<file path="config.mk">
export PLATFORM = ihp-sg13g2
export DESIGN_NAME = mem_responder
export DESIGN_NICKNAME = d
export VERILOG_FILES = /design/src/rtl/mem_pkg.sv /design/src/rtl/load_extend.sv /design/src/rtl/mem_responder.sv
export SDC_FILE = /design/constraint.sdc
export NUM_CORES = 1
export LEC_CHECK = 0
export BUFFER_PORTS_ARGS = -buffer_cell sg13g2_buf_2
export CAP_MARGIN = 15
export CORE_MARGIN = 20
export CORE_UTILIZATION = 30
export CTS_BUF_LIST = sg13g2_buf_2
export DETAILED_ROUTE_END_ITERATION = 16
export PLACE_DENSITY = 0.57
export SLEW_MARGIN = 10
export SYNTH_ARGS = -nofsm -noshare
export SYNTH_HDL_FRONTEND = slang
export SYNTH_SLANG_ARGS = --single-unit
</file>
<file path="constraint.sdc">
create_clock -name clk -period 2.09 [get_ports clk]
set_input_delay 0.209 -clock clk [delete_from_list [all_inputs] [get_ports clk]]
set_output_delay 0.209 -clock clk [all_outputs]
set_load 0.01 [all_outputs]
</file>
<file path="src/rtl/mem_pkg.sv">
// Shared definitions for the load/store responder.
// Funct3 access encodings, FSM states and lane helpers.
package mem_pkg;

  typedef enum logic [1:0] {
    IDLE,
    RD_WAIT,
    RD_DONE,
    HALTED
  } state_t;

  localparam logic [2:0] F3_B  = 3'b000;
  localparam logic [2:0] F3_H  = 3'b001;
  localparam logic [2:0] F3_W  = 3'b010;
  localparam logic [2:0] F3_BU = 3'b100;
  localparam logic [2:0] F3_HU = 3'b101;

  function automatic logic load_ok(
    input logic [2:0] f3,
    input logic [1:0] off
  );
    logic ok;
    case (f3)
      F3_B, F3_BU: ok = 1'b1;
      F3_H, F3_HU: ok = ~off[0];
      F3_W:        ok = (off == 2'b00);
      default:     ok = 1'b0;
    endcase
    return ok;
  endfunction

  function automatic logic store_ok(
    input logic [2:0] f3,
    input logic [1:0] off
  );
    logic ok;
    case (f3)
      F3_B:    ok = 1'b1;
      F3_H:    ok = ~off[0];
      F3_W:    ok = (off == 2'b00);
      default: ok = 1'b0;
    endcase
    return ok;
  endfunction

  function automatic logic [3:0] store_mask(
    input logic [2:0] f3,
    input logic [1:0] off
  );
    logic [3:0] m;
    case (f3)
      F3_B:    m = 4'b0001 << off;
      F3_H:    m = off[1] ? 4'b1100 : 4'b0011;
      default: m = 4'b1111;
    endcase
    return m;
  endfunction

  function automatic logic [31:0] store_data(
    input logic [2:0]  f3,
    input logic [31:0] wd
  );
    logic [31:0] d;
    case (f3)
      F3_B:    d = {4{wd[7:0]}};
      F3_H:    d = {2{wd[15:0]}};
      default: d = wd;
    endcase
    return d;
  endfunction

endpackage

</file>
<file path="src/rtl/load_extend.sv">
// Picks the addressed byte/half out of a read word
// and sign- or zero-extends it to 32 bits.
module load_extend
  import mem_pkg::*;
(
  input  logic [2:0]  funct3,
  input  logic [1:0]  byte_off,
  input  logic [31:0] rdata,
  output logic [31:0] result
);

  logic [7:0]  sel_b;
  logic [15:0] sel_h;

  // lane select by byte offset
  always_comb begin
    sel_b = rdata[7:0];
    unique case (byte_off)
      2'd0: sel_b = rdata[7:0];
      2'd1: sel_b = rdata[15:8];
      2'd2: sel_b = rdata[23:16];
      2'd3: sel_b = rdata[31:24];
    endcase
    sel_h = byte_off[1] ? rdata[31:16] : rdata[15:0];
  end

  // size/sign extension
  always_comb begin
    result = rdata;
    case (funct3)
      F3_B:    result = {{24{sel_b[7]}}, sel_b};
      F3_BU:   result = {24'h0, sel_b};
      F3_H:    result = {{16{sel_h[15]}}, sel_h};
      F3_HU:   result = {16'h0, sel_h};
      default: result = rdata;
    endcase
  end

endmodule

</file>
<file path="src/rtl/mem_responder.sv">
// Data-memory responder: single-cycle stores, 3-cycle loads,
// sticky misalignment error and halt handling.
module mem_responder
  import mem_pkg::*;
#(
  parameter int MEM_AW = 9
) (
  input  logic              clk,
  input  logic              reset,
  input  logic              MemRead,
  input  logic              MemWrite,
  input  logic [2:0]        Funct3,
  input  logic [31:0]       Addr,
  input  logic [31:0]       WrData,
  input  logic              haltPut,
  output logic [31:0]       RdData,
  output logic              Stall,
  output logic              MisalignErr,
  output logic              Halted,
  output logic              mem_en,
  output logic [3:0]        mem_we,
  output logic [MEM_AW-1:0] mem_addr,
  output logic [31:0]       mem_wdata,
  input  logic [31:0]       mem_rdata
);

  state_t      state;
  logic [2:0]  ld_f3;
  logic [1:0]  ld_off;
  logic        halt_pend;
  logic [31:0] ext_data;

  logic idle;
  logic legal_ld;
  logic legal_st;
  logic do_ld;
  logic do_st;
  logic req_err;

  logic unused_addr;
  assign unused_addr = ^Addr[31:MEM_AW+2];

  load_extend u_ext (
    .funct3   (ld_f3),
    .byte_off (ld_off),
    .rdata    (mem_rdata),
    .result   (ext_data)
  );

  // classify the request seen in IDLE
  always_comb begin
    idle     = (state == IDLE) && !reset;
    legal_ld = MemRead && !MemWrite
             && load_ok(Funct3, Addr[1:0]);
    legal_st = MemWrite && !MemRead
             && store_ok(Funct3, Addr[1:0]);
    do_ld    = idle && legal_ld;
    do_st    = idle && legal_st;
    req_err  = idle && (MemRead || MemWrite)
             && !legal_ld && !legal_st;
  end

  // SRAM strobes and core hold, same cycle as the request
  always_comb begin
    mem_en    = do_ld || do_st;
    mem_we    = do_st ? store_mask(Funct3, Addr[1:0])
                      : 4'b0000;
    mem_addr  = Addr[MEM_AW+1:2];
    mem_wdata = store_data(Funct3, WrData);
    Stall     = !reset
             && (do_ld || state == RD_WAIT);
  end

  // control FSM with registered status and load result
  always_ff @(posedge clk) begin
    if (reset) begin
      state       <= IDLE;
      RdData      <= 32'h0;
      MisalignErr <= 1'b0;
      Halted      <= 1'b0;
      halt_pend   <= 1'b0;
      ld_f3       <= 3'b000;
      ld_off      <= 2'b00;
    end else begin
      unique case (state)
        IDLE: begin
          if (req_err) begin
            MisalignErr <= 1'b1;
            Halted      <= 1'b1;
            state       <= HALTED;
          end else if (legal_ld) begin
            ld_f3     <= Funct3;
            ld_off    <= Addr[1:0];
            halt_pend <= haltPut;
            state     <= RD_WAIT;
          end else if (haltPut) begin
            Halted <= 1'b1;
            state  <= HALTED;
          end
        end
        RD_WAIT: begin
          RdData    <= ext_data;
          halt_pend <= halt_pend | haltPut;
          state     <= RD_DONE;
        end
        RD_DONE: begin
          halt_pend <= 1'b0;
          if (halt_pend || haltPut) begin
            Halted <= 1'b1;
            state  <= HALTED;
          end else begin
            state <= IDLE;
          end
        end
        HALTED: begin
          state <= HALTED;
        end
        default: state <= IDLE;
      endcase
    end
  end

endmodule

</file>
==> results.sh, run 1 <==
export IMPL_fmax_mhz=657.5
export IMPL_synth_area_leaders="dfrbpq_1 (40%), mux2_1 (8.4%), a221oi_1 (7.5%), a21oi_1 (5.7%), buf_1 (5.4%)"
export IMPL_io_buffers=145
export IMPL_num_vias=2949
export IMPL_place_area_um2=6724
export IMPL_clock_latency_ns=0.25
export IMPL_crit_buf_inv=2
export IMPL_die_w_um=171.8
export IMPL_mostFrequentLayoutCells="buf_2 (154), inv_1 (51), dfrbpq_1 (42), tiehi (42), buf_1 (34)"
export IMPL_setup_tns_ns=0
export IMPL_fp_dieH_um=171.8
export IMPL_cts_inserted_buffers=9
export IMPL_finalCritPeriodShare_pct=72.77
export IMPL_cp_max_fo=8
export IMPL_cts_num_sinks=42
export IMPL_synth_top_area_share_pct=39.52
export IMPL_drv_fanout=0
export IMPL_clockBufferDepth=2
export IMPL_period_minus_slack_ns=1.521
export IMPL_drc_errors=0
export IMPL_ios=185
export IMPL_seq_area_um2=2058
export IMPL_crit_chain="buf_1 -> nor3_1 -> and2_1 -> nand2b_1 -> a21oi_1 -> buf_2"
export IMPL_syn_to_final_growth_pct=31.32
export IMPL_final_common_cell="buf_2"
export IMPL_rrSetupSlack_ns=0.64
export IMPL_core_area_um2=16900
export IMPL_power_mw=1.945
export IMPL_final_layout_size_suffix_gt1_share_pct=28.78
export IMPL_grt_antenna_before_repair=0
export IMPL_antenna_cells=0
export IMPL_drtIter0Drc=100
export IMPL_metal3_length_um=7441
export IMPL_highest_layer="Metal4"
export IMPL_dp_hpwl_um=12480
export IMPL_yosysUniqueCellTypes=30
export IMPL_cts_setup_buffers=0
export IMPL_fp_row_count=34
export IMPL_die_area_um2=29500
export IMPL_ys_warn_count=1
export IMPL_wl_per_cell_um=26.20
export IMPL_first_global_vias=3165
export IMPL_tightest_slew_ns=0.3910
export IMPL_initial_core_util_pct=30.81
export IMPL_layout_nets=656
export IMPL_setup_viol=0
export IMPL_dr_pass1_iters=4
export IMPL_via_per_inst=5.304
export IMPL_netlist_area_um2=5207
export IMPL_ant_nets=0
export IMPL_gp_congestion=0.6187
export IMPL_cts_tree="done"
export IMPL_fillCellCount=1125
export IMPL_maxSlewViolCount=0
export IMPL_wl_metal4_um=280
export IMPL_metal2Wirelength_um=6846
export IMPL_crit_slowest_cell="nor3_1"
export IMPL_power_density_nw_per_um2=284.4
export IMPL_syn_area_per_cell_um2=14.27
export IMPL_cts_clk_slew_worst_paths_ns=0.07
export IMPL_p_leak_nw=650.0
export IMPL_grt_first_pass_wirelength_um=21450
export IMPL_worst_setup_path_end_kind="output port"
export IMPL_fin_skew_ns=0.01077
export IMPL_nWellTaps=0
export IMPL_seq_area_frac_synth_pct=39.52
export IMPL_hold_viol=0
export IMPL_track_usage_pct=6.615
export IMPL_cp_data_required_time_ns=1.88
export IMPL_cts_hold_buffers=0
export IMPL_drt_wl_total_um=14570
export IMPL_status="finished, final reports clean"
export IMPL_crit_arrival_ns=1.31
export IMPL_rsz0062_at_grt="no"
export IMPL_cp_top_family="simple AND/OR/NAND/NOR gates"
export IMPL_multi_input_area_um2=2555
export IMPL_cts_root_buf="buf_2"
export IMPL_crit_path_start_kind="flip-flop"
export IMPL_maxSlewHeadroom_pct=84.41
export IMPL_htree_levels=3
export IMPL_ctsResizeCount=0
export IMPL_hold_class="input pin to flip-flop"
export IMPL_path_class="flip-flop to output port"
export IMPL_slowest_delay_ns=0.23
export IMPL_synth_top_area_cell="dfrbpq_1"
export IMPL_drv_cap=0
export IMPL_final_area_um2=6838
export IMPL_grt_max_degree=9
export IMPL_final_util_pct=40.46
export IMPL_grt_ovfl_total=0
export IMPL_ir_drop_mv=2.208
export IMPL_synthCells=365
export IMPL_postSynthRegisterBits=42
-- per-stage QoR --
stage / hold slack (ns) / cells / setup WS (ns)
2_1_floorplan: 0.2951 / 406 / 0.9787
3_3_place_gp: 0.2836 / 541 / 0.6698
3_5_place_dp: 0.2917 / 541 / 0.6384
4_1_cts: 0.1088 / 556 / 0.5380
5_1_grt: 0.08462 / 556 / 0.3796
6_report: 0.1226 / 556 / 0.5690
-- worst reg2reg max path: stages, from the launching register on --
cell and delay (ns):
dfrbpq_1 0.32, buf_1 0.20, nor2b_1 0.08, o21ai_1 0.14
a21oi_1 0.11, nor2_2 0.17, buf_1 0.21, a221oi_1 0.11
-- path summary, 6_finish.rpt --
| path | startpoint | endpoint | depth (start not counted) |
|---|---|---|---|
| worst max-delay path | state[0] | mem_we[1] | 6 |
| worst max register to register | ld_off[1] | RdData[28] | 7 |
| worst min-delay path | reset | RdData[7] | 2 |
| worst min register to register | MisalignErr | MisalignErr | 2 |
-- area by class of cell --
type,instances,share of cell area [%]
clock inverters,6,0.4776
inverters,45,3.582
tie cells,42,4.457
multi-input cells,233,37.36
clock buffers,9,1.194
flip-flops and latches,42,30.09
repair buffers,179,22.84
-- sequential cells by signal, indices dropped and copies added (netlist names) --
signal / flops
ld_f3: 3
ld_off: 2
Halted: 1
MisalignErr: 1
RdData: 32
state: 2
halt_pend: 1
-- Yosys cell counts, drive strengths merged --
cell type,count
nand3,11
a21oi,34
a221oi,27
tiehi,1
buf,44
nor3,8
a21o,1
nor2,28
and4,1
and2,4
dfrbpq,42
or3,1
nand2,21
nand3b,4
mux2,24
or2,1
inv,45
nand2b,12
a22oi,17
nor2b,19
o21ai,12
mux4,2
nor4,6
-- cell families (layout without fill, tap and decap cells) --
logic type | Yosys count | after routing | share of synthesized area, %
other | 1 | 42 | 0.1394
buffers and inverters | 89 | 239 | 11.29
muxes | 26 | 26 | 9.827
AOI/OAI and AO/OA | 91 | 91 | 19.43
DFF | 42 | 42 | 39.52
and+or+nand+nor | 116 | 116 | 19.79
-- power breakdown --
group / total [mW] / switching, mW / internal [mW]
logic: 0.436 / 0.231 / 0.205
registers: 1.23 / 0.0296 / 1.20
clock network: 0.278 / 0.184 / 0.0939
-- per-layer routing --
layer,GRT usage (%),vias to the layer above
Metal1,-,1619
Metal2,14.61,1278
Metal3,12.07,52
Metal4,0.01564,0
Metal5,0,-
(Power assumes the default switching activity.)
==> inputs of run 2 (changes only) <==
==> constraint.sdc (replaced) <==
create_clock -name clk -period 1.5 [get_ports clk]
set_input_delay 0.15 -clock clk [delete_from_list [all_inputs] [get_ports clk]]
set_output_delay 0.15 -clock clk [all_outputs]
set_load 0.01 [all_outputs]
==> run 2 against run 1 <==
- register-to-register slack lost 0.39 ns
- utilization rose by 0.19 points
- final cell count increased by 0.54%
- setup slack lost 0.34 ns
- via count decreased by 0.37%
- non-clock buffer count is 3 higher
==> results.sh, run 2 (synthesis gave the netlist of run 1 again) <==
export IMPL_status="finished, final reports clean"
export IMPL_reg_top3="RdData (32), ld_f3 (3)"
export IMPL_fillCellCount=1125
export IMPL_grt_max_degree=9
export IMPL_hold_viol=0
export IMPL_via_per_inst=5.256
export IMPL_fmax_mhz=785.7
export IMPL_io_buffers=145
export IMPL_final_util_pct=40.65
export IMPL_final_common_cell="buf_2"
export IMPL_drt_wl_total_um=14730
export IMPL_setup_viol=0
export IMPL_cts_num_sinks=42
export IMPL_rsz0062_at_grt="no"
export IMPL_syn_to_final_growth_pct=31.95
export IMPL_final_layout_size_suffix_gt1_share_pct=29.16
export IMPL_grt_ovfl_total=0
export IMPL_crit_slowest_cell="nor3_2"
export IMPL_largest_reg_flops=32
export IMPL_fin_skew_ns=0.01300
export IMPL_fp_row_count=34
export IMPL_drc_errors=0
export IMPL_min_delay_start="reset"
export IMPL_track_usage_pct=6.656
export IMPL_dr_pass1_iters=4
export IMPL_drv_cap=0
export IMPL_final_cells=559
export IMPL_wl_per_cell_um=26.35
export IMPL_reg2reg_from="ld_off[1]"
export IMPL_wl_metal4_um=169
export IMPL_hold_class="input pin to flip-flop"
export IMPL_drtIter0Drc=165
export IMPL_gp_congestion=0.6191
export IMPL_cp_max_fo=6
export IMPL_antenna_cells=0
export IMPL_die_area_um2=29500
export IMPL_ir_drop_mv=3.557
export IMPL_crit_buf_inv=3
export IMPL_path_class="flip-flop to output port"
export IMPL_maxSlewViolCount=0
export IMPL_ios=185
export IMPL_combPwrFrac_pct=22.2
export IMPL_p_leak_nw=646.6
export IMPL_crit_arrival_ns=1.12
export IMPL_p_int_mw=2.090
export IMPL_grt_antenna_before_repair=0
export IMPL_first_global_vias=3143
export IMPL_grt_first_pass_wirelength_um=21560
export IMPL_crit_path_start_kind="flip-flop"
export IMPL_cp_data_required_time_ns=1.35
export IMPL_power_density_nw_per_um2=397.4
export IMPL_mostFrequentLayoutCells="buf_2 (156), inv_1 (51), dfrbpq_1 (42), tiehi (42), buf_1 (35)"
export IMPL_hold_ws_ns=0.07174
export IMPL_cts_root_buf="buf_2"
export IMPL_num_vias=2938
export IMPL_regMostFlops="RdData"
export IMPL_p_clk_share_pct=14.9
export IMPL_finalCritPeriodShare_pct=84.85
export IMPL_cts_inserted_buffers=9
export IMPL_seqPwrFrac_pct=62.8
export IMPL_slowest_delay_ns=0.25
export IMPL_nWellTaps=0
export IMPL_cts_setup_buffers=0
export IMPL_p_sw_mw=0.6401
export IMPL_ant_nets=0
export IMPL_htree_levels=3
export IMPL_setup_tns_ns=0
export IMPL_drv_fanout=0
export IMPL_period_minus_slack_ns=1.273
export IMPL_metal2Wirelength_um=7110
export IMPL_clock_latency_ns=0.27
export IMPL_worst_setup_path_end_kind="output port"
export IMPL_crit_chain="buf_1 -> nor3_2 -> inv_1 -> a21oi_1 -> buf_2"
export IMPL_dp_hpwl_um=12430
export IMPL_core_area_um2=16900
export IMPL_initial_core_util_pct=30.81
export IMPL_p_sw_share_pct=23.44
export IMPL_cp_top_family="buffers and inverters"
export IMPL_layout_nets=659
export IMPL_startpoint="state[0]"
export IMPL_fp_dieH_um=171.8
export IMPL_cts_clk_slew_worst_paths_ns=0.08
export IMPL_maxSlewHeadroom_pct=88.01
export IMPL_dpl_cell_count=544
export IMPL_clockBufferDepth=2
export IMPL_die_w_um=171.8
export IMPL_tightest_slew_ns=0.3005
export IMPL_power_mw=2.730
export IMPL_cts_tree="done"
export IMPL_metal3_length_um=7449
run 2: power groups by stage:
stage          registers (mW)  logic, mW  clock network (mW)
2_1_floorplan            1.76      0.309                   0
3_3_place_gp             1.75      0.607                   0
3_5_place_dp             1.75      0.614                   0
4_1_cts                  1.71      0.616               0.433
5_1_grt                  1.72      0.675               0.477
6_report                 1.72      0.607               0.408
run 2: stage by stage:
step / worst slack, ns / instance area [um2]
after floorplan: 0.4477 / 5505
after global placement: 0.2354 / 6750
after detailed placement: 0.2522 / 6750
after CTS: 0.1339 / 6864
after global routing: 0.09054 / 6871
final: 0.2273 / 6871
run 2: layout make-up:
type | count | area, um2 | share of cell area [%]
clock buffers | 9 | 81.65 | 1.188
clock inverters | 6 | 32.66 | 0.4753
inverters | 45 | 244.9 | 3.565
multi-input cells | 233 | 2562 | 37.29
flip-flops and latches | 42 | 2058 | 29.94
tie cells | 42 | 304.8 | 4.436
repair buffers | 182 | 1588 | 23.11
run 2: final timing paths:
path | end | slack, ns | cells after the start
setup / recovery | Stall | 0.23 | 5
hold / removal | RdData[7] | 0.07 | 2
setup reg to reg | RdData[12] | 0.25 | 5
hold reg to reg | MisalignErr | 0.31 | 2
run 2: worst reg2reg max path, stage by stage, from the launching register on:
cell and delay [ns]:
dfrbpq_1 0.33, mux2_1 0.23, nand3b_1 0.07, a21oi_1 0.09
nor2_1 0.26, a221oi_1 0.14
run 2: timing repair:
action,4_1_cts,5_1_grt
resized for setup,0,1
setup endpoints to repair,0,2
hold endpoints to repair,0,0
hold buffers,0,0
run 2: metal layers:
layer	GRT usage (%)	part of all wire, %
Metal3	11.87	51
Metal2	15.04	48
Metal4	0.01564	1.1
Metal5	0	0
